This run uses the IHP SG13G2 PDK with a modified .lib file. The gates' delay, capacitance and power values were changed, so the results differ from those of the original IHP SG13G2. The other PDK files (.lef, .gds, wire RC) are unchanged.

--- src/rtl/mmio_uart_pkg.sv ---
// mmio_uart_pkg: shared definitions for the memory-mapped UART transmitter.
//   - Register offsets, as decoded from address[3:2].
//   - STATUS and CTRL bit positions.
//   - Serialiser FSM state type.
package mmio_uart_pkg;

  localparam logic [1:0] OFF_TXDATA = 2'd0;
  localparam logic [1:0] OFF_STATUS = 2'd1;
  localparam logic [1:0] OFF_BAUD   = 2'd2;
  localparam logic [1:0] OFF_CTRL   = 2'd3;

  localparam int ST_BUSY  = 0;
  localparam int ST_FULL  = 1;
  localparam int ST_EMPTY = 2;
  localparam int ST_OVF   = 3;
  localparam int ST_COUNT = 8;

  localparam int CTRL_TX_EN  = 0;
  localparam int CTRL_IRQ_EN = 1;

  typedef enum logic [1:0] {
    IDLE  = 2'd0,
    START = 2'd1,
    DATA  = 2'd2,
    STOP  = 2'd3
  } tx_state_t;

endpackage

--- src/rtl/uart_tx_fifo.sv ---
// uart_tx_fifo: synchronous FIFO with a first-word-fall-through head.
// Ports:
//   clk, rst_n    - clock, asynchronous active-low reset
//   push, wdata   - write request and data (accepted when not full, or when
//                   a pop happens in the same cycle)
//   pop           - removes the head entry (ignored when empty)
//   rdata         - current head entry
//   full, empty   - occupancy flags
//   count         - number of stored entries, 0..DEPTH
module uart_tx_fifo #(
  parameter int DEPTH = 4,
  parameter int WIDTH = 8
) (
  input  logic                     clk,
  input  logic                     rst_n,
  input  logic                     push,
  input  logic [WIDTH-1:0]         wdata,
  input  logic                     pop,
  output logic [WIDTH-1:0]         rdata,
  output logic                     full,
  output logic                     empty,
  output logic [$clog2(DEPTH):0]   count
);

  localparam int AW = $clog2(DEPTH);
  localparam int CW = AW + 1;

  logic [WIDTH-1:0] mem [DEPTH];
  logic [AW-1:0]    wr_ptr;
  logic [AW-1:0]    rd_ptr;
  logic             do_push;
  logic             do_pop;

  assign full    = (count == CW'(DEPTH));
  assign empty   = (count == '0);
  assign do_pop  = pop & ~empty;
  // A pop in the same cycle frees the slot the push lands in.
  assign do_push = push & (~full | do_pop);
  assign rdata   = mem[rd_ptr];

  always_ff @(posedge clk) begin
    if (do_push) begin
      mem[wr_ptr] <= wdata;
    end
  end

  // DEPTH is a power of two, so the pointers wrap by plain overflow.
  always_ff @(posedge clk or negedge rst_n) begin
    if (!rst_n) begin
      wr_ptr <= '0;
      rd_ptr <= '0;
      count  <= '0;
    end else begin
      if (do_push) wr_ptr <= wr_ptr + AW'(1);
      if (do_pop)  rd_ptr <= rd_ptr + AW'(1);
      if (do_push && !do_pop) begin
        count <= count + CW'(1);
      end else if (do_pop && !do_push) begin
        count <= count - CW'(1);
      end
    end
  end

endmodule

--- src/rtl/mmio_uart_tx.sv ---
// mmio_uart_tx: memory-mapped 8N1 UART transmitter for the core's data port.
// Ports:
//   clk_in, rst_in      - clock, asynchronous active-low reset
//   address, wdata      - core byte address and store data
//   r_en_mem, w_en_mem  - core read / write strobes
//   hit                 - address falls inside the 16-byte register window
//   rdata               - combinational register read data (0 when not read)
//   tx                  - serial line, idle high
//   irq                 - registered level interrupt: drained and idle
module mmio_uart_tx
  import mmio_uart_pkg::*;
#(
  parameter logic [31:0]      BASE_ADDR  = 32'h1000_0000,
  parameter int               FIFO_DEPTH = 4,
  parameter int               DIV_W      = 16,
  parameter logic [DIV_W-1:0] DIV_RESET  = 16'd434
) (
  input  logic        clk_in,
  input  logic        rst_in,
  input  logic [31:0] address,
  input  logic [31:0] wdata,
  input  logic        r_en_mem,
  input  logic        w_en_mem,
  output logic        hit,
  output logic [31:0] rdata,
  output logic        tx,
  output logic        irq
);

  localparam int CW = $clog2(FIFO_DEPTH) + 1;

  logic [1:0]       offset;
  logic             wr_hit;
  logic             push;
  logic             pop;
  logic             busy;
  logic             bit_done;
  logic [DIV_W-1:0] div_reg;
  logic [DIV_W-1:0] div_active;
  logic [DIV_W-1:0] baud_cnt;
  logic             tx_en;
  logic             irq_en;
  logic             overflow;
  tx_state_t        state;
  logic [7:0]       shift_reg;
  logic [2:0]       bit_cnt;
  logic             fifo_full;
  logic             fifo_empty;
  logic [CW-1:0]    fifo_count;
  logic [7:0]       fifo_head;
  logic [31:0]      status_word;
  logic             unused_bits;

  assign hit         = (address[31:4] == BASE_ADDR[31:4]);
  assign offset      = address[3:2];
  assign wr_hit      = hit & w_en_mem;
  assign push        = wr_hit & (offset == OFF_TXDATA);
  assign busy        = (state != IDLE);
  assign pop         = (state == IDLE) & tx_en & ~fifo_empty;
  // Last cycle of the current bit period (start, data or stop).
  assign bit_done    = (baud_cnt == div_active - DIV_W'(1));
  assign unused_bits = &{1'b0, address[1:0], wdata[31:DIV_W]};

  uart_tx_fifo #(
    .DEPTH (FIFO_DEPTH),
    .WIDTH (8)
  ) u_fifo (
    .clk   (clk_in),
    .rst_n (rst_in),
    .push  (push),
    .wdata (wdata[7:0]),
    .pop   (pop),
    .rdata (fifo_head),
    .full  (fifo_full),
    .empty (fifo_empty),
    .count (fifo_count)
  );

  // Control / configuration registers.
  always_ff @(posedge clk_in or negedge rst_in) begin
    if (!rst_in) begin
      div_reg  <= DIV_RESET;
      tx_en    <= 1'b1;
      irq_en   <= 1'b0;
      overflow <= 1'b0;
    end else begin
      if (push && fifo_full && !pop) begin
        overflow <= 1'b1;
      end
      if (wr_hit) begin
        case (offset)
          OFF_STATUS: if (wdata[ST_OVF]) overflow <= 1'b0;
          // A zero divider would never finish a bit; store 1 instead.
          OFF_BAUD:   div_reg <= (wdata[DIV_W-1:0] == '0) ? DIV_W'(1) : wdata[DIV_W-1:0];
          OFF_CTRL: begin
            tx_en  <= wdata[CTRL_TX_EN];
            irq_en <= wdata[CTRL_IRQ_EN];
          end
          default: ;
        endcase
      end
    end
  end

  // Serialiser. tx is registered and set on the edge that enters each
  // phase, so the line changes exactly at bit boundaries.
  always_ff @(posedge clk_in or negedge rst_in) begin
    if (!rst_in) begin
      state      <= IDLE;
      shift_reg  <= '0;
      div_active <= DIV_RESET;
      baud_cnt   <= '0;
      bit_cnt    <= '0;
      tx         <= 1'b1;
    end else begin
      case (state)
        IDLE: begin
          tx       <= 1'b1;
          baud_cnt <= '0;
          bit_cnt  <= '0;
          if (pop) begin
            shift_reg  <= fifo_head;
            div_active <= div_reg;  // later BAUDDIV writes wait for the next frame
            state      <= START;
            tx         <= 1'b0;
          end
        end
        START: begin
          if (bit_done) begin
            baud_cnt <= '0;
            bit_cnt  <= '0;
            state    <= DATA;
            tx       <= shift_reg[0];
          end else begin
            baud_cnt <= baud_cnt + DIV_W'(1);
          end
        end
        DATA: begin
          if (bit_done) begin
            baud_cnt <= '0;
            if (bit_cnt == 3'd7) begin
              state <= STOP;
              tx    <= 1'b1;
            end else begin
              shift_reg <= {1'b0, shift_reg[7:1]};
              tx        <= shift_reg[1];
              bit_cnt   <= bit_cnt + 3'd1;
            end
          end else begin
            baud_cnt <= baud_cnt + DIV_W'(1);
          end
        end
        STOP: begin
          if (bit_done) begin
            baud_cnt <= '0;
            state    <= IDLE;
            tx       <= 1'b1;
          end else begin
            baud_cnt <= baud_cnt + DIV_W'(1);
          end
        end
        default: state <= IDLE;
      endcase
    end
  end

  always_ff @(posedge clk_in or negedge rst_in) begin
    if (!rst_in) begin
      irq <= 1'b0;
    end else begin
      irq <= irq_en & fifo_empty & ~busy;
    end
  end

  always_comb begin
    status_word                  = '0;
    status_word[ST_BUSY]         = busy;
    status_word[ST_FULL]         = fifo_full;
    status_word[ST_EMPTY]        = fifo_empty;
    status_word[ST_OVF]          = overflow;
    status_word[ST_COUNT +: CW]  = fifo_count;
    rdata = '0;
    if (hit && r_en_mem) begin
      case (offset)
        OFF_STATUS: rdata = status_word;
        OFF_BAUD:   rdata[DIV_W-1:0] = div_reg;
        OFF_CTRL: begin
          rdata[CTRL_TX_EN]  = tx_en;
          rdata[CTRL_IRQ_EN] = irq_en;
        end
        default: ;
      endcase
    end
  end

endmodule

--- config.mk ---
export PLATFORM = ihp-sg13g2
export DESIGN_NAME = mmio_uart_tx
export DESIGN_NICKNAME = d
export VERILOG_FILES = /design/src/rtl/mmio_uart_pkg.sv /design/src/rtl/uart_tx_fifo.sv /design/src/rtl/mmio_uart_tx.sv
export SDC_FILE = /design/constraint.sdc
export NUM_CORES = 1
export LEC_CHECK = 0
export BUFFER_PORTS_ARGS = -buffer_cell sg13g2_buf_2
export CORE_UTILIZATION = 50
export CTS_CLUSTER_SIZE = 4
export DETAILED_ROUTE_END_ITERATION = 6
export GPL_ROUTABILITY_DRIVEN = 1
export LIB_FILES = /design/modified/sg13g2_stdcell_typ_1p20V_25C.lib
export PLACE_DENSITY = 0.73
export REMOVE_ABC_BUFFERS = 1
export SYNTH_ARGS = -nofsm -noshare
export SYNTH_HDL_FRONTEND = slang
export SYNTH_HIERARCHICAL = 1
export SYNTH_SLANG_ARGS = --single-unit
--- constraint.sdc ---
create_clock -name clk_in -period 2.7 [get_ports clk_in]
set_input_delay 0.54 -clock clk_in [delete_from_list [all_inputs] [get_ports clk_in]]
set_output_delay 0.54 -clock clk_in [all_outputs]
set_load 0.005 [all_outputs]
--- ihp-sg13g2_excerpts/config.mk ---
# Some lines of ihp-sg13g2/config.mk
# The design's config.mk overrides what is set with ?=.
export DONT_USE_CELLS += \
sg13g2_lgcp_1 \
sg13g2_sighold \
sg13g2_slgcp_1 \
sg13g2_dfrbp_2
export CORE_MARGIN ?= 17.5
export PLACE_DENSITY ?= 0.65
export MIN_ROUTING_LAYER    ?= Metal2
export MAX_ROUTING_LAYER    ?= Metal5
--- ihp-sg13g2_excerpts/tech.lef ---
# Some lines of ihp-sg13g2/lef/sg13g2_tech.lef
LAYER Metal1
  TYPE ROUTING ;
  DIRECTION HORIZONTAL ;
  PITCH 0.42 ;
  WIDTH 0.16 ;
END Metal1
LAYER Metal2
  TYPE ROUTING ;
  DIRECTION VERTICAL ;
  PITCH 0.48 ;
  WIDTH 0.20 ;
END Metal2
LAYER Metal3
  TYPE ROUTING ;
  DIRECTION HORIZONTAL ;
  PITCH 0.42 ;
  WIDTH 0.20 ;
END Metal3
LAYER Metal4
  TYPE ROUTING ;
  DIRECTION VERTICAL ;
  PITCH 0.48 ;
  WIDTH 0.20 ;
END Metal4
LAYER Metal5
  TYPE ROUTING ;
  DIRECTION HORIZONTAL ;
  PITCH 0.42 ;
  WIDTH 0.20 ;
END Metal5
# Some lines of ihp-sg13g2/lef/sg13g2_stdcell.lef
SITE CoreSite
  CLASS CORE ;
  SIZE 0.48 BY 3.78 ;
END CoreSite
--- ihp-sg13g2_excerpts/setRC.tcl ---
# Some lines of ihp-sg13g2/setRC.tcl
# Resistance in kohm and capacitance in pF, per um of wire. Final timing uses extracted values instead.
set_layer_rc -layer Metal2 -resistance 2.53519E-03 -capacitance 1.69121E-04
set_layer_rc -layer Metal3 -resistance 1.54329E-03 -capacitance 1.82832E-04
set_layer_rc -layer Metal4 -resistance 6.31424E-04 -capacitance 1.66454E-04
set_layer_rc -layer Metal5 -resistance 6.84051E-04 -capacitance 8.57431E-05
set_wire_rc -signal -resistance 2.07259E-03 -capacitance 1.73072E-04
set_wire_rc -clock -resistance 2.48603E-03 -capacitance 1.44812E-04
--- ihp-sg13g2_excerpts/modified/cells.lib ---
/* modified .lib: these are not the original PDK's values */
/* Excerpt of the modified library that the flow read. It holds, for a selection of cell families,
   the type with the most total area after synthesis of the first run. Some cells of the worst setup
   path after layout of the first run are included. Some of that path's arcs have their delay table,
   with only the index points near the path's slews and loads. Further tables are examples, with
   their first few index points only. Other cells, attributes and tables are omitted. */
/* /design/modified/sg13g2_stdcell_typ_1p20V_25C.lib (modified) */
library (sg13g2_stdcell_typ_1p20V_25C) {
  delay_model : table_lookup;
  capacitive_load_unit (1,pf);
  leakage_power_unit : "1pW";
  time_unit : "1ns";
  voltage_unit : "1V";
  input_threshold_pct_fall : 50;
  input_threshold_pct_rise : 50;
  nom_voltage : 1.2;
  output_threshold_pct_fall : 50;
  output_threshold_pct_rise : 50;
  slew_lower_threshold_pct_fall : 20;
  slew_lower_threshold_pct_rise : 20;
  slew_upper_threshold_pct_fall : 80;
  slew_upper_threshold_pct_rise : 80;
  power_lut_template (POWER_7x7ds1) {
    variable_1 : input_transition_time;
    variable_2 : total_output_net_capacitance;
  }
  lu_table_template (TIMING_DELAY_7x7ds1) {
    variable_1 : input_net_transition;
    variable_2 : total_output_net_capacitance;
  }
  power_lut_template (passive_POWER_7x1ds1) {
    variable_1 : input_transition_time;
  }
  cell (sg13g2_a22oi_1) {
    area : 10.8486;
    cell_leakage_power : 80.5417;
    pin (Y) {
      direction : "output";
      function : "!((A1*A2)+(B1*B2))";
      max_capacitance : 0.3;
      timing () {
        related_pin : "A1";
        timing_sense : negative_unate;
        timing_type : combinational;
        cell_rise (TIMING_DELAY_7x7ds1) {
          index_1 ("0.0186, 0.0966, 0.174");
          index_2 ("0.001, 0.0234, 0.039");
          values ( \
            "0.0627273, 0.215238, 0.31986", \
            "0.0951525, 0.253873, 0.358927", \
            "0.114435, 0.286032, 0.392025" \
          );
        }
      }
    }
    pin (A1) {
      direction : "input";
      capacitance : 0.00254496;
    }
    pin (A2) {
      direction : "input";
      capacitance : 0.00253847;
    }
    pin (B1) {
      direction : "input";
      capacitance : 0.00249105;
    }
    pin (B2) {
      direction : "input";
      capacitance : 0.00247262;
    }
  }
  cell (sg13g2_and2_1) {
    area : 9.072;
    cell_leakage_power : 104.584;
    pin (X) {
      direction : "output";
      function : "(A*B)";
      max_capacitance : 0.3;
      timing () {
        related_pin : "B";
        timing_sense : positive_unate;
        timing_type : combinational;
        cell_rise (TIMING_DELAY_7x7ds1) {
          index_1 ("0.0186, 0.0966");
          index_2 ("0.001, 0.0234");
          values ( \
            "0.0985015, 0.194193", \
            "0.141477, 0.238265" \
          );
        }
      }
    }
    pin (A) {
      direction : "input";
      capacitance : 0.00310192;
    }
    pin (B) {
      direction : "input";
      capacitance : 0.00309407;
    }
  }
  cell (sg13g2_buf_1) {
    area : 7.2576;
    cell_leakage_power : 60.6744;
    pin (X) {
      direction : "output";
      function : "A";
      max_capacitance : 0.3;
    }
    pin (A) {
      direction : "input";
      capacitance : 0.00276134;
    }
  }
  cell (sg13g2_buf_2) {
    area : 9.072;
    pin (X) {
      direction : "output";
      function : "A";
      max_capacitance : 0.6;
      timing () {
        related_pin : "A";
        timing_sense : positive_unate;
        timing_type : combinational;
        cell_rise (TIMING_DELAY_7x7ds1) {
          index_1 ("0.0186, 0.0966");
          index_2 ("0.001, 0.0468, 0.078");
          values ( \
            "0.056629, 0.127464, 0.171667", \
            "0.0944435, 0.16637, 0.210524" \
          );
        }
      }
    }
    pin (A) {
      direction : "input";
      capacitance : 0.0031955;
    }
  }
  cell (sg13g2_dfrbpq_1) {
    area : 48.9888;
    cell_leakage_power : 311.415;
    pin (Q) {
      direction : "output";
      function : "IQ";
      max_capacitance : 0.3;
      timing () {
        related_pin : "CLK";
        timing_sense : non_unate;
        timing_type : rising_edge;
        cell_rise (TIMING_DELAY_7x7ds1) {
          index_1 ("0.0186, 0.0966");
          index_2 ("0.001, 0.0234");
          values ( \
            "0.137555, 0.194969", \
            "0.170617, 0.228538" \
          );
        }
      }
    }
    pin (CLK) {
      direction : "input";
      capacitance : 0.00282507;
      internal_power () {
        rise_power (passive_POWER_7x1ds1) {
          index_1 ("0.0186, 0.0966");
          values ( \
            "0.00950025, 0.00916803" \
          );
        }
      }
    }
    pin (D) {
      direction : "input";
      capacitance : 0.00144801;
    }
    pin (RESET_B) {
      direction : "input";
      capacitance : 0.00518839;
    }
    ff (IQ,IQN) {
      clear : "RESET_B'";
      clocked_on : "CLK";
      next_state : "D";
    }
  }
  cell (sg13g2_inv_1) {
    area : 5.4432;
    cell_leakage_power : 50.4026;
    pin (Y) {
      direction : "output";
      function : "!(A)";
      max_capacitance : 0.3;
      timing () {
        related_pin : "A";
        timing_sense : negative_unate;
        timing_type : combinational;
        cell_fall (TIMING_DELAY_7x7ds1) {
          index_1 ("0.0186, 0.0966");
          index_2 ("0.001, 0.0234, 0.039");
          values ( \
            "0.0169012, 0.061326, 0.0906168", \
            "0.0337316, 0.100172, 0.13216" \
          );
        }
      }
    }
    pin (A) {
      direction : "input";
      capacitance : 0.00326889;
    }
  }
  cell (sg13g2_mux2_1) {
    area : 18.144;
    cell_leakage_power : 118.243;
    pin (X) {
      direction : "output";
      function : "(!S*A0)+(S*A1)";
      max_capacitance : 0.3;
      timing () {
        related_pin : "A0";
        timing_sense : positive_unate;
        timing_type : combinational;
        cell_rise (TIMING_DELAY_7x7ds1) {
          index_1 ("0.0186, 0.0966, 0.174");
          index_2 ("0.001, 0.0234, 0.039");
          values ( \
            "0.0972031, 0.184091, 0.238706", \
            "0.140898, 0.228195, 0.282929", \
            "0.170631, 0.259027, 0.313937" \
          );
        }
      }
      internal_power () {
        related_pin : "S";
        rise_power (POWER_7x7ds1) {
          index_1 ("0.0186, 0.0966, 0.174");
          index_2 ("0.001, 0.0234");
          values ( \
            "0.0104383, 0.010876", \
            "0.0103332, 0.0107487", \
            "0.0102974, 0.0106314" \
          );
        }
      }
    }
    pin (A0) {
      direction : "input";
      capacitance : 0.00319763;
    }
    pin (A1) {
      direction : "input";
      capacitance : 0.0033173;
    }
    pin (S) {
      direction : "input";
      capacitance : 0.00580786;
    }
  }
  cell (sg13g2_nand2_1) {
    area : 7.2576;
    cell_leakage_power : 41.4353;
    pin (Y) {
      direction : "output";
      function : "!(A*B)";
      max_capacitance : 0.3;
      timing () {
        related_pin : "B";
        timing_sense : negative_unate;
        timing_type : combinational;
        cell_fall (TIMING_DELAY_7x7ds1) {
          index_1 ("0.0966, 0.174");
          index_2 ("0.001, 0.0234");
          values ( \
            "0.0835722, 0.231084", \
            "0.10356, 0.274903" \
          );
        }
      }
    }
    pin (A) {
      direction : "input";
      capacitance : 0.00227988;
    }
    pin (B) {
      direction : "input";
      capacitance : 0.00235271;
    }
  }
  cell (sg13g2_nor2_1) {
    area : 7.2576;
    cell_leakage_power : 61.3634;
    pin (Y) {
      direction : "output";
      function : "!(A+B)";
      max_capacitance : 0.3;
    }
    pin (A) {
      direction : "input";
      capacitance : 0.00337515;
    }
    pin (B) {
      direction : "input";
      capacitance : 0.00324016;
    }
  }
  cell (sg13g2_nor4_1) {
    area : 10.8864;
    pin (Y) {
      direction : "output";
      function : "!(A+B+C+D)";
      max_capacitance : 0.3;
      timing () {
        related_pin : "A";
        timing_sense : negative_unate;
        timing_type : combinational;
        cell_rise (TIMING_DELAY_7x7ds1) {
          index_1 ("0.0186, 0.0966");
          index_2 ("0.001, 0.0234, 0.039");
          values ( \
            "0.161059, 0.531817, 0.786698", \
            "0.196214, 0.568055, 0.823582" \
          );
        }
      }
    }
    pin (A) {
      direction : "input";
      capacitance : 0.00331529;
    }
    pin (B) {
      direction : "input";
      capacitance : 0.00333333;
    }
    pin (C) {
      direction : "input";
      capacitance : 0.00329929;
    }
    pin (D) {
      direction : "input";
      capacitance : 0.00314417;
    }
  }
  cell (sg13g2_o21ai_1) {
    area : 9.072;
    cell_leakage_power : 65.8528;
    pin (Y) {
      direction : "output";
      function : "!((A1+A2)*B1)";
      max_capacitance : 0.3;
      timing () {
        related_pin : "A1";
        timing_sense : negative_unate;
        timing_type : combinational;
        cell_rise (TIMING_DELAY_7x7ds1) {
          index_1 ("0.0186, 0.0966");
          index_2 ("0.001, 0.0234");
          values ( \
            "0.078873, 0.26388", \
            "0.112511, 0.302118" \
          );
        }
      }
      internal_power () {
        related_pin : "B1";
        rise_power (POWER_7x7ds1) {
          index_1 ("0.0186, 0.0966, 0.174");
          index_2 ("0.001, 0.0234, 0.039");
          values ( \
            "0.00108747, 0.00141724, 0.00141235", \
            "0.000988987, 0.00126568, 0.00129071", \
            "0.0010842, 0.0011728, 0.00126035" \
          );
        }
      }
    }
    pin (A1) {
      direction : "input";
      capacitance : 0.00296696;
    }
    pin (A2) {
      direction : "input";
      capacitance : 0.00293973;
    }
    pin (B1) {
      direction : "input";
      capacitance : 0.00282447;
    }
  }
  cell (sg13g2_or3_1) {
    area : 12.7008;
    cell_leakage_power : 98.7576;
    pin (X) {
      direction : "output";
      function : "(A+B+C)";
      max_capacitance : 0.3;
      timing () {
        related_pin : "A";
        timing_sense : positive_unate;
        timing_type : combinational;
        cell_rise (TIMING_DELAY_7x7ds1) {
          index_1 ("0.0186, 0.0966");
          index_2 ("0.001, 0.0234");
          values ( \
            "0.0522907, 0.10708", \
            "0.085408, 0.140516" \
          );
        }
      }
    }
    pin (A) {
      direction : "input";
      capacitance : 0.00225698;
    }
    pin (B) {
      direction : "input";
      capacitance : 0.00219904;
    }
    pin (C) {
      direction : "input";
      capacitance : 0.00209068;
    }
  }
  cell (sg13g2_tiehi) {
    area : 7.2576;
    cell_leakage_power : 30.775;
    pin (L_HI) {
      direction : "output";
      function : "1";
    }
  }
  cell (sg13g2_xor2_1) {
    area : 14.5152;
    cell_leakage_power : 85.0158;
    pin (X) {
      direction : "output";
      function : "(A^B)";
      max_capacitance : 0.3;
      timing () {
        related_pin : "A";
        timing_sense : non_unate;
        timing_type : combinational;
        cell_rise (TIMING_DELAY_7x7ds1) {
          index_1 ("0.0186, 0.0966, 0.174");
          index_2 ("0.001, 0.0234, 0.039");
          values ( \
            "0.0481555, 0.156347, 0.230447", \
            "0.0716185, 0.183489, 0.25783", \
            "0.085977, 0.206337, 0.2813" \
          );
        }
      }
    }
    pin (A) {
      direction : "input";
      capacitance : 0.00660706;
    }
    pin (B) {
      direction : "input";
      capacitance : 0.00590595;
    }
  }
}
# results with the modified .lib
# ---- Word level (Yosys, flattened, before mapping)
# Memory sizes are Yosys's and may differ from the RTL's.
# Cells that the tools add are included.
dict set report op_classes {
  muxes 34
  reduce_logical 24
  n_addsub 7
  n_bitwise 12
  n_eq_ne 16
}
# cell n
set op_table {}
lappend op_table {{$mux 16} 3}
lappend op_table {{$pmux 16 s2} 1}
lappend op_table {{$eq 28x25->1 const B} 1}
lappend op_table {{$pmux 14 s2} 1}
lappend op_table {{$mux 8} 3}
lappend op_table {{$add 16x1->16 const B} 1}
lappend op_table {{$eq 16x16->1} 1}
lappend op_table {{$logic_not 16->1} 1}
lappend op_table {{$pmux 8 s2} 1}
lappend op_table {{$sub 16x1->16 const B} 1}
lappend op_table {{$mux 3} 5}
lappend op_table {{$ne 2x2->1 const B} 6}
lappend op_table {{$mux 1} 11}
lappend op_table {{$mux 2} 5}
lappend op_table {{$pmux 3 s3} 1}
lappend op_table {{$and 1x1->1} 8}
lappend op_table {{$eq 2x2->1 const B} 4}
lappend op_table {{$pmux 2 s4} 1}
lappend op_table {{$reduce_and 4->1} 2}
lappend op_table {{$add 3x1->3 const B} 2}
lappend op_table {{$eq 3x3->1 const B} 2}
lappend op_table {{$pmux 2 s3} 1}
lappend op_table {{$reduce_and 2->1} 3}
lappend op_table {{$reduce_bool 2->1} 3}
lappend op_table {{14 further kinds} 25}
dict set report word_totals {
  mem_count 1
  mem_bits_rw 32
  register_bits 73
  wordCells 108
  in_bits 68
}
# name words width read_ports rd_ports_with_merged_regs write_ports line_no
set memory_table {}
lappend memory_table {u_fifo.mem 4 8 1 0 1 uart_tx_fifo.sv:28} ;# logic [WIDTH-1:0] mem [DEPTH];

# ---- Logic depth before layout (Yosys ltp)
# Gate-level depths: netlist of the first run.
dict set report logic_depth {
  word_depth 10
  mapped_depth 12
  mapped_depth_nobuf 11
}

# ---- Hierarchy
# Netlist of the first run, hierarchy kept.
# mod area_per_inst_um2 cells_per_inst instances
set modules_own_cells {}
lappend modules_own_cells {mmio_uart_tx 6890.6 414 1}
lappend modules_own_cells {uart_tx_fifo 3287.7 128 1}

# ---- Worst setup path before layout of the first run
# OpenSTA, ideal clock, no wires.
dict set report synth_timing {
  path_type {input-to-reg}
  start {input port address[6]}
  end {memory u_fifo.mem[1][0]}
  path_slack_ps 334
  path_stages 11
  arrival_time_ps 2257
  setup_ps 110
  path_cell_list {nor4_1 > nand4_1 > nor2_1 > and2_1 > nand2b_1 > nor2_1 > nand2_1 > a21oi_2 > nor2b_1 > buf_4 > mux2_1}
}
dict set report synth_between {
  elab_chain_len 6
}
# element line_no
set synth_rtl {}
lappend synth_rtl {{from (decl)} mmio_uart_tx.sv:20} ;# input logic [31:0] address,
lappend synth_rtl {{$eq 28x25->1} mmio_uart_tx.sv:54} ;# assign hit = (address[31:4] == BASE_ADDR[31:4]);
lappend synth_rtl {{named net hit} mmio_uart_tx.sv:24} ;# output logic hit,
lappend synth_rtl {{$and 1x1->1} mmio_uart_tx.sv:56} ;# assign wr_hit = hit & w_en_mem;
lappend synth_rtl {{$and 1x1->1} mmio_uart_tx.sv:57} ;# assign push = wr_hit & (offset == OFF_TXDATA);
lappend synth_rtl {{named net push} mmio_uart_tx.sv:34} ;# logic push;
lappend synth_rtl {{$and 1x1->1} uart_tx_fifo.sv:38} ;# assign do_push = push & (~full | do_pop);
lappend synth_rtl {{$mux 1} uart_tx_fifo.sv:42} ;# if (do_push) begin
lappend synth_rtl {{$mux 1 (not written as such)} uart_tx_fifo.sv:43} ;# mem[wr_ptr] <= wdata;
lappend synth_rtl {{to (decl)} uart_tx_fifo.sv:28}
# The timed path passes the listed nets, and every way through them passes these cells.

# ---- Worst setup path after layout of the first run
dict set report layout_timing {
  start {input port address[28]}
  end {output port rdata[14]}
}
dict set report layout_between {
  elab_chain_len 3
}
# element line_no
set layout_rtl {}
lappend layout_rtl {{$eq 28x25->1} mmio_uart_tx.sv:54}
lappend layout_rtl {{$logic_and 1x1->1} mmio_uart_tx.sv:183} ;# if (hit && r_en_mem) begin
lappend layout_rtl {{$mux 16} mmio_uart_tx.sv:183}
lappend layout_rtl {{to (decl)} mmio_uart_tx.sv:25} ;# output logic [31:0] rdata,
# Every way passes these cells.

# ---- Cells and area after synthesis of the first run, for the excerpt's cell types
# lib_cell n total_area_um2
set synth_cell_usage {}
lappend synth_cell_usage {dfrbpq_1 105 5143.8}
lappend synth_cell_usage {mux2_1 65 1179.4}
lappend synth_cell_usage {o21ai_1 32 290.3}
lappend synth_cell_usage {nor2_1 39 283.0}
lappend synth_cell_usage {xor2_1 17 246.8}
lappend synth_cell_usage {buf_1 30 217.7}
lappend synth_cell_usage {nand2_1 30 217.7}
lappend synth_cell_usage {nor4_1 16 174.2}
lappend synth_cell_usage {and2_1 18 163.3}
lappend synth_cell_usage {a22oi_1 15 162.7}
lappend synth_cell_usage {inv_1 24 130.6}
lappend synth_cell_usage {or3_1 5 63.5}
lappend synth_cell_usage {buf_2 3 27.2}
lappend synth_cell_usage {tiehi 1 7.3}
lappend synth_cell_usage {{other types (26)} 142 1870.6}
lappend synth_cell_usage {{all cells} 542 10178.2}

# ---- Worst setup path after layout of the first run, arc by arc
# Extracted parasitics: loads include the wires, and delays are computed at the effective capacitance, not at the whole load.
dict set report layout_launch {
  path_type {input-to-output}
  input_arrival_ns 0.5400
}
# lib_cell arc edges wire_delay_in_ns in_slew_ns output_load_pF cell_delay_ns out_arrival_ns
set layout_path_arcs {}
lappend layout_path_arcs {buf_2 {A to X} {rise to rise} 0.0001 0.0001 0.0039 0.0521 0.5922}
lappend layout_path_arcs {inv_1 {A to Y} {rise to fall} 0.0000 0.0195 0.0039 0.0228 0.6150}
lappend layout_path_arcs {nor4_1 {A to Y} {fall to rise} 0.0000 0.0154 0.0035 0.2016 0.8166}
lappend layout_path_arcs {nand4_1 {A to Y} {rise to fall} 0.0000 0.1698 0.0079 0.2271 1.0438}
lappend layout_path_arcs {nor2_2 {A to Y} {fall to rise} 0.0001 0.1919 0.0112 0.1624 1.2063}
lappend layout_path_arcs {nand2_1 {B to Y} {rise to fall} 0.0001 0.1175 0.0092 0.1456 1.3520}
lappend layout_path_arcs {nor2b_1 {A to Y} {fall to rise} 0.0001 0.1004 0.0040 0.1092 1.4613}
lappend layout_path_arcs {buf_2 {A to X} {rise to rise} 0.0000 0.0909 0.0338 0.1425 1.6038}
lappend layout_path_arcs {buf_2 {A to X} {rise to rise} 0.0014 0.0800 0.0192 0.1147 1.7199}
lappend layout_path_arcs {and2_1 {B to X} {rise to rise} 0.0002 0.0511 0.0042 0.1302 1.8503}
lappend layout_path_arcs {buf_2 {A to X} {rise to rise} 0.0000 0.0437 0.0102 0.0831 1.9335}
dict set report layout_capture {
  arrival_time_ns 1.9336
  required_ns 2.1600
  path_slack_ns 0.2264
}

# results with the modified .lib
==> results of run 1 <==
[logic make-up (layout without fill, tap and decap cells)]
family,after synthesis,count (layout),synth area share [%]
xor gates and xnor gates,33,33,4.71
AOI/OAI and AO/OA,67,67,6.57
other,2,48,0.143
buffers and inverters,64,158,4.96
DFF,105,105,50.5
and+or+nand+nor,198,198,18.5
muxes,73,73,14.6
[worst min-delay path by stage]
| stage | from | endpoint | slack [ns] | depth (start not counted) |
|---|---|---|---|---|
| 2_1_floorplan | u_fifo/wr_ptr[0]$_DFFE_PN0P_ | u_fifo/wr_ptr[0]$_DFFE_PN0P_ | 0.24 | 1 |
| 3_3_place_gp | u_fifo/wr_ptr[0]$_DFFE_PN0P_ | u_fifo/wr_ptr[0]$_DFFE_PN0P_ | 0.26 | 1 |
| 3_5_place_dp | u_fifo/wr_ptr[0]$_DFFE_PN0P_ | u_fifo/wr_ptr[0]$_DFFE_PN0P_ | 0.26 | 1 |
| 4_1_cts | u_fifo/wr_ptr[0]$_DFFE_PN0P_ | u_fifo/wr_ptr[0]$_DFFE_PN0P_ | 0.27 | 1 |
| 5_1_grt | shift_reg[2]$_DFFE_PN0P_ | shift_reg[2]$_DFFE_PN0P_ | 0.29 | 2 |
| 6_report | u_fifo/wr_ptr[0]$_DFFE_PN0P_ | u_fifo/wr_ptr[0]$_DFFE_PN0P_ | 0.27 | 1 |
[cell type report]
class | instances | share of cell area [%]
sequential | 105 | 43.1
multi-input combinational | 371 | 37.9
timing repair buffer | 110 | 8.11
clock buffer | 24 | 6.82
tie | 48 | 2.92
inverter | 24 | 1.10
[cell usage after synthesis (all sizes together) (16+ instances only)]
cell type	count	share of area, %
dfrbpq	105	51
buf	40	3.7
and2	18	1.6
nand2	31	2.2
nor2	41	3.0
xor2	17	2.4
mux2	65	12
nor2b	20	1.9
nor4	19	2.4
o21ai	32	2.9
xnor2	16	2.3
inv	24	1.3
[power by group through the flow]
stage | Combinational [mW] | Sequential (mW) | Clock, mW
6_report | 0.0664 | 1.81 | 1.40
5_1_grt | 0.0741 | 1.81 | 1.48
4_1_cts | 0.0649 | 1.81 | 1.42
3_5_place_dp | 0.0646 | 1.83 | 0
3_3_place_gp | 0.0632 | 1.83 | 0
2_1_floorplan | 0.0118 | 1.83 | 0
[per-layer routing]
layer | up-vias | share of wire, % | track usage (%)
Metal1 | 2209 | - | -
Metal2 | 1928 | 57 | 22.2
Metal3 | 122 | 38 | 11.1
Metal4 | 2 | 5.2 | 0
Metal5 | - | 0.038 | 0
[through the flow]
step,total power [mW],hold slack (ns),area [sq um],util [%]
2_1_floorplan,1.84,0.244,10100,-
3_5_place_dp,1.89,0.261,11100,55.9
6_report,3.28,0.270,11900,60.0
3_3_place_gp,1.89,0.255,11100,55.9
5_1_grt,3.36,0.289,11900,60.0
4_1_cts,3.30,0.271,11900,60.0
[worst reg2reg max path, stage by stage, from the launching register on]
cell and delay [ns]:
dfrbpq_1 0.19, nor2b_2 0.24, nand4_1 0.41, nor4_2 0.25, nand3b_1 0.20, nand4_1 0.29
nor3_2 0.19, buf_1 0.26, mux2_1 0.27, o21ai_1 0.05
[repair_timing]
action | CTS | global route
resized for setup | 0 | 1
hold endpoints to repair | 0 | 0
setup endpoints to repair | 0 | 5
==> run metrics, run 1 <==
sw power=0.521 mW; clk slew on worst S/H paths=0.03 ns; # hold bufs at CTS=0; nets=745; Vias/cell=6.25; post-detail-place hpwl=14.2 mm; DR WL/cell=26.8 um; Critical Path Slowest Stage Cell=nand4_1; DRT Metal2 WL=10.5 mm; Metal3 wire length=6.89 mm; worst endpoint required time=2.16 ns; vias in the first global route=4245; slew at the pin closest to its max-slew limit=0.768 ns; launching point of the worst reg2reg path=div_active[1]$_DFFE_PN1P_; initial antenna violation count=0; Seq/Total Area, Yosys=50.5%; leakage power=308 nW; Clk pwr share=42.8%; Post-CTS Setup Inserts=0; synth-to-layout area growth=17.1%; Flop pwr share=55.2%; fin. max-slew vios=0; R2R depth=9; Max-Cap Viols=0; Synth Warn #=4; Non-Filler Instances=682; RSZ-0062 raised after global routing=no; Hold Crit Class=flop to flop; most frequent CP cell=buf_2; Initial DRT Pass Iterations=4; Switching Share=15.9%; detailed router's first-iteration violation count=224; clk_skew=0.0168 ns; CP arrival=1.93 ns; num rows=37; Min Clock Period, post-route=2.47 ns; Fmax=404 MHz; Worst Setup EP=rdata[14]; multi-input logic area=4520 sq um; GP Congestion=0.461; fin worst setup slack=0.226 ns; slew margin rel.=69.4%; crit-path cells=buf_2, inv_1, nor4_1, nand4_1, nor2_2, nand2_1, nor2b_1, buf_2, buf_2, and2_1, buf_2; Die Ht=178 um; # Taps=0; GRT Total Usage=8.00%; worst reg-to-reg setup slack=0.24 ns; Cell Int Power=2.75 mW; Crit path largest cell delay=0.23 ns; failing checks=fanout limit; CTS HTree Levels=4; Post-DRT Antenna Nets=0; status=complete, but fails checks; RR Endpoint=bit_cnt[0]$_DFFE_PN0P_; Reg area=5140 sq um; Final TNS setup=0 ns; critical path endpoint category=primary output; post-route clock period utilization=91.6%; placed insts=658; routed vias=4261; post-synthesis register bit count=105; Clock Path Buffers=2; pwr dens=275 nW/um^2; total CTS buffers=17; CTS tree=done; Ports=103; largest register by flop count=u_fifo/mem; core area=19900 sq um; Post-route DRC=0; crit-path max FO=5; Yosys cell types=40; CP Depth=11; max reg flops=32; synthesized cell area=10200 sq um; fillers=1001; routed wire length on Metal4=948 um; Buffers on Ports=68; type of the worst setup path=input port to primary output; Avg Cell Area, Syn=18.8 sq um; die area=31600 sq um; Final setup violation count=0; ant diodes=0; Comb pwr share=2.0%; effective utilization at floorplan=51.2%; Most used DFF post-synth=dfrbpq_1; Setup crit start=address[28]; final wirelength=18.3 mm; share of cells above drive strength 1=16.6%; most common cell after layout, fill and taps aside=dfrbpq_1; max-fanout violation count=1; first-pass GRT wire length=28.7 mm; total grt overflow=0; endpoints failing hold=0; commonest non-fill, non-tap cells in the layout=dfrbpq_1 (105), buf_2 (78), mux2_1 (65); Worst-Skew Late Latency=0.33 ns; Worst VDD drop=5.88 mV; DP Worst Slack=0.0466 ns; Syn Inst Count=542; largest net degree at the start of global routing=17; Die X=178 um; Root Buffer=buf_8; critical path's top delay family=simple AND/OR/NAND/NOR gates; Num Clock Sinks=105; WP buf/inv=5; CP startpoint kind=input port
No activity file was read; power rests on OpenSTA's default activity.
==> run 2, diff against run 1 <==
--- a/config.mk
+++ b/config.mk
@@ -6,12 +6,12 @@
 export NUM_CORES = 1
 export LEC_CHECK = 0
 export BUFFER_PORTS_ARGS = -buffer_cell sg13g2_buf_2
-export CORE_UTILIZATION = 50
+export CORE_UTILIZATION = 49
 export CTS_CLUSTER_SIZE = 4
 export DETAILED_ROUTE_END_ITERATION = 6
 export GPL_ROUTABILITY_DRIVEN = 1
 export LIB_FILES = /design/modified/sg13g2_stdcell_typ_1p20V_25C.lib
-export PLACE_DENSITY = 0.73
+export PLACE_DENSITY = 0.75
 export REMOVE_ABC_BUFFERS = 1
 export SYNTH_ARGS = -nofsm -noshare
 export SYNTH_HDL_FRONTEND = slang
==> constraint.sdc (replaced) <==
create_clock -name clk_in -period 2.1 [get_ports clk_in]
set_input_delay 0.42 -clock clk_in [delete_from_list [all_inputs] [get_ports clk_in]]
set_output_delay 0.42 -clock clk_in [all_outputs]
set_load 0.005 [all_outputs]
# results with the modified .lib
==> run metrics, run 2 (same netlist as run 1, synthesis figures left out) <==
status=complete, but fails checks; failing checks=fanout limit, setup timing; RSZ-0062 raised after global routing=yes; Worst VDD drop=3.70 mV; total CTS buffers=17; total grt overflow=0; Vias/cell=6.20; num rows=37; max-fanout violation count=1; CTS HTree Levels=4; CP arrival=1.83 ns; slew margin rel.=84.2%; slew at the pin closest to its max-slew limit=0.396 ns; Initial DRT Pass Iterations=5; crit-path max FO=5; max reg flops=32; Final setup violation count=43; worst endpoint required time=1.68 ns; detailed router's first-iteration violation count=365; CTS tree=done; Die X=179 um; CP startpoint kind=input port; placed insts=675; Post-DRT Antenna Nets=0; Root Buffer=buf_8; fillers=960; leakage power=304 nW; # Taps=0; Fmax=444 MHz; post-route clock period utilization=107%; share of cells above drive strength 1=21.5%; commonest non-fill, non-tap cells in the layout=dfrbpq_1 (104), buf_2 (77), mux2_1 (65); R2R depth=11; Die Ht=179 um; first-pass GRT wire length=30.3 mm; Buffers on Ports=68; nets=776; DR WL/cell=27.6 um; type of the worst setup path=input port to primary output; final wirelength=19.7 mm; die area=32100 sq um; Num Clock Sinks=105; core area=20100 sq um; routed vias=4420; Hold Crit Class=input port to flop; most common cell after layout, fill and taps aside=dfrbpq_1; Max-Cap Viols=0; largest net degree at the start of global routing=17; clk slew on worst S/H paths=0.03 ns; Worst-Skew Late Latency=0.33 ns; Non-Filler Instances=713; vias in the first global route=4429; post-detail-place hpwl=14.8 mm; endpoints failing hold=0; synth-to-layout area growth=23.4%; fin. max-slew vios=0; Final TNS setup=-4.25 ns; clk_skew=0.00928 ns; initial antenna violation count=0; GP Congestion=0.464; critical path endpoint category=primary output; fin worst setup slack=-0.154 ns; Post-route DRC=0; ant diodes=0; Min Clock Period, post-route=2.25 ns; largest register by flop count=u_fifo/mem; effective utilization at floorplan=50.7%; Ports=103; Worst Hold Path Cells=2; pwr dens=336 nW/um^2; GRT Total Usage=8.30%; Clock Path Buffers=2
-- run 2: changes by cell type in the layout (fill, tap and decap cells not counted), sizes merged --
cell | previous run | this run
buf | 134 | 165
-- run 2: layout make-up --
cell class,instances,area [sq um],area share (%)
clock buffer,24,813,6.47
inverter,24,131,1.04
multi-input combinational,371,4670,37.2
sequential,105,5150,41.0
tie,48,348,2.77
timing repair buffer,141,1450,11.6
-- run 2: path summary, 6_finish.rpt --
kind                                            from                       end  slack [ns]
setup / recovery                         address[22]                 rdata[11]       -0.15
max in group asynchronous                     rst_in    baud_cnt[12]$_DFF_PN0_        1.18
min in group asynchronous                     rst_in     baud_cnt[2]$_DFF_PN0_        0.33
hold reg to reg             shift_reg[5]$_DFFE_PN0P_  shift_reg[5]$_DFFE_PN0P_        0.28
setup reg to reg           div_active[1]$_DFFE_PN1P_      state[0]$_DFFE_PN0P_        0.04
hold / removal                              wdata[8]    div_reg[8]$_DFFE_PN1P_        0.27
-- run 2: where the power goes --
part / switching [mW] / internal [mW]
combinational: 0.0625 / 0.0410
clock: 0.611 / 1.19
sequential: 0.0000000800 / 2.33
total: 0.674 / 3.55
-- run 2: metrics by stage --
step / total power [mW] / utilization [%] / area (sq um) / worst slack [ns] / hold slack [ns]
detailed placement: 2.43 / 56.2 / 11300 / -0.382 / 0.262
global placement: 2.43 / 56.2 / 11300 / -0.303 / 0.254
global route: 4.33 / 62.6 / 12600 / -0.295 / 0.257
finish: 4.23 / 62.6 / 12600 / -0.154 / 0.268
floorplan: 2.36 / - / 10100 / -2.26 / 0.244
CTS: 4.24 / 61.2 / 12300 / -0.0717 / 0.255
-- run 2: metal layers --
metal	global-route usage (%)	vias to the layer above	wire, um
Metal5	0	-	11
Metal4	0.267	3	820
Metal3	11.3	143	7370
Metal2	23.0	2003	11500
Metal1	-	2271	-
-- run 2: critical path, stage by stage --
cell and delay, ns:
buf_2 0.07, nor4_2 0.23, nand3_1 0.24, nor2_2 0.15, buf_2 0.11, nand2_2 0.09, nor2b_2 0.13, buf_8 0.12
buf_8 0.07, and2_1 0.12, buf_2 0.08
-- run 2: repair_timing --
action / 4_1_cts / 5_1_grt
hold buffers: 0 / 0
resized for setup: 19 / 32
setup buffers: 5 / 11
pin swaps: 11 / 8
endpoints found under the setup margin: 47 / 80
==> run 3, diff against run 2 <==
--- a/config.mk
+++ b/config.mk
@@ -12,6 +12,7 @@
 export GPL_ROUTABILITY_DRIVEN = 1
 export LIB_FILES = /design/modified/sg13g2_stdcell_typ_1p20V_25C.lib
 export PLACE_DENSITY = 0.75
+export RECOVER_POWER = 25
 export REMOVE_ABC_BUFFERS = 1
 export SYNTH_ARGS = -nofsm -noshare
 export SYNTH_HDL_FRONTEND = slang
# results with the modified .lib
==> run metrics, run 3 (same netlist as run 1, synthesis figures left out) <==
largest net degree at the start of global routing=17; crit-path cells=buf_2, nor4_2, nand3_1, nor2_2, buf_2, nand2_2, nor2b_2, buf_8, buf_8, and2_1, buf_2; clk_skew=0.00928 ns; most common cell after layout, fill and taps aside=dfrbpq_1; ant diodes=0; detailed router's first-iteration violation count=365; num rows=37; die area=32100 sq um; Worst VDD drop=3.70 mV; Flop pwr share=55.0%; hold path start=wdata[8]; Final TNS setup=-4.25 ns; max reg flops=32; Post-route DRC=0; Clk pwr share=42.5%; Initial DRT Pass Iterations=5; crit-path max FO=5; post-detail-place hpwl=14.8 mm; CTS HTree Levels=4; # Taps=0; pwr dens=337 nW/um^2; Fmax=444 MHz; CP startpoint kind=input port; GRT Total Usage=8.30%; Hold EP=div_reg[8]$_DFFE_PN1P_; Max-Cap Viols=0; slew margin rel.=84.2%; core area=20100 sq um; Min Clock Period, post-route=2.25 ns; sw power=0.673 mW; Vias/cell=6.20; Critical Path Slowest Stage Cell=nand3_1; worst reg-to-reg setup slack=0.04 ns; Hold Crit Class=input port to flop; share of cells above drive strength 1=21.3%; RSZ-0062 raised after global routing=yes; Final Cell Area=12600 sq um; Setup crit start=address[22]; max-fanout violation count=1; most frequent CP cell=buf_2; Cell Int Power=3.55 mW; CP arrival=1.83 ns; Worst Hold Path Cells=2; status=complete, but fails checks; Post-DRT Antenna Nets=0; Total Power=4.23 mW; endpoints failing hold=0; Die Ht=179 um; Placed Area=11300 sq um; Switching Share=15.9%; Comb pwr share=2.4%; Crit path largest cell delay=0.24 ns; # hold bufs at CTS=0; total grt overflow=0; failing checks=fanout limit, setup timing; critical path endpoint category=primary output; slew at the pin closest to its max-slew limit=0.395 ns; worst endpoint required time=1.68 ns; synth-to-layout area growth=23.4%; DR WL/cell=27.6 um; fin worst setup slack=-0.154 ns; clk slew on worst S/H paths=0.03 ns; Root Buffer=buf_8; post-route clock period utilization=107%; Worst-Skew Late Latency=0.33 ns; RR Endpoint=state[0]$_DFFE_PN0P_; largest register by flop count=u_fifo/mem; launching point of the worst reg2reg path=div_active[1]$_DFFE_PN1P_; total CTS buffers=17; nets=776; Final setup violation count=43; type of the worst setup path=input port to primary output; Ports=103; first-pass GRT wire length=30.3 mm; CTS tree=done; R2R depth=11; Clock Path Buffers=2; vias in the first global route=4429; routed vias=4422; DP Worst Slack=-0.382 ns; Buffers on Ports=68; fin. max-slew vios=0; GP Congestion=0.464; leakage power=304 nW; effective utilization at floorplan=50.7%; commonest non-fill, non-tap cells in the layout=dfrbpq_1 (104), buf_2 (76), mux2_1 (65); Num Clock Sinks=105; final wirelength=19.7 mm; Die X=179 um; initial antenna violation count=0
[run 3: changes by cell type in the layout (fill, tap and decap cells not counted)]
cell and delta:
buf_1 +1, buf_2 -1
[run 3: power groups by stage]
| stage | registers [mW] | logic (mW) | clock network [mW] |
|---|---|---|---|
| after global routing | 2.32 | 0.112 | 1.89 |
| final | 2.33 | 0.103 | 1.80 |
| after global placement | 2.35 | 0.0826 | 0 |
| after CTS | 2.32 | 0.0947 | 1.82 |
| after floorplan | 2.35 | 0.0152 | 0 |
| after detailed placement | 2.35 | 0.0853 | 0 |
[run 3: per-layer routing]
layer	vias up	wire (um)	track usage, %
Metal1	2271	-	-
Metal3	143	7370	11.3
Metal4	3	820	0.267
Metal5	-	11	0
Metal2	2005	11500	23.0
[run 3: final cells by class]
type / count / area, sq um
tie: 48 / 348
multi-input combinational: 371 / 4670
clock buffer: 24 / 813
fill: 961 / 7520
inverter: 24 / 131
timing repair buffer: 141 / 1450
sequential: 105 / 5150
[run 3: repair_timing]
action,in CTS,in global routing
setup buffers,5,11
setup endpoints to repair,47,80
pin swaps,11,8
resized for setup,19,32
[run 3: how the worst max path moves through the flow]
stage	endpoint	slack (ns)	cells after the start
6_report	rdata[11]	-0.15	11
5_1_grt	rdata[11]	-0.29	11
4_1_cts	rdata[11]	-0.07	11
3_5_place_dp	u_fifo/mem[1][6]$_DFFE_PP_	-0.38	12
3_3_place_gp	u_fifo/count[2]$_DFFE_PN0P_	-0.30	12
2_1_floorplan	u_fifo/mem[1][0]$_DFFE_PP_	-2.26	6
[run 3: worst max-delay path, delay by kind of cell]
kind,cells,cell delay [ns]
AND/OR/NAND/NOR,6,0.96
buffers and inverters,5,0.45
[run 3: per-stage QoR]
step	util (%)	hold slack, ns	cells
3_5_place_dp	56.2	0.262	675
5_1_grt	62.6	0.257	713
2_1_floorplan	-	0.244	548
4_1_cts	61.2	0.255	703
6_report	62.6	0.268	713
3_3_place_gp	56.2	0.254	675
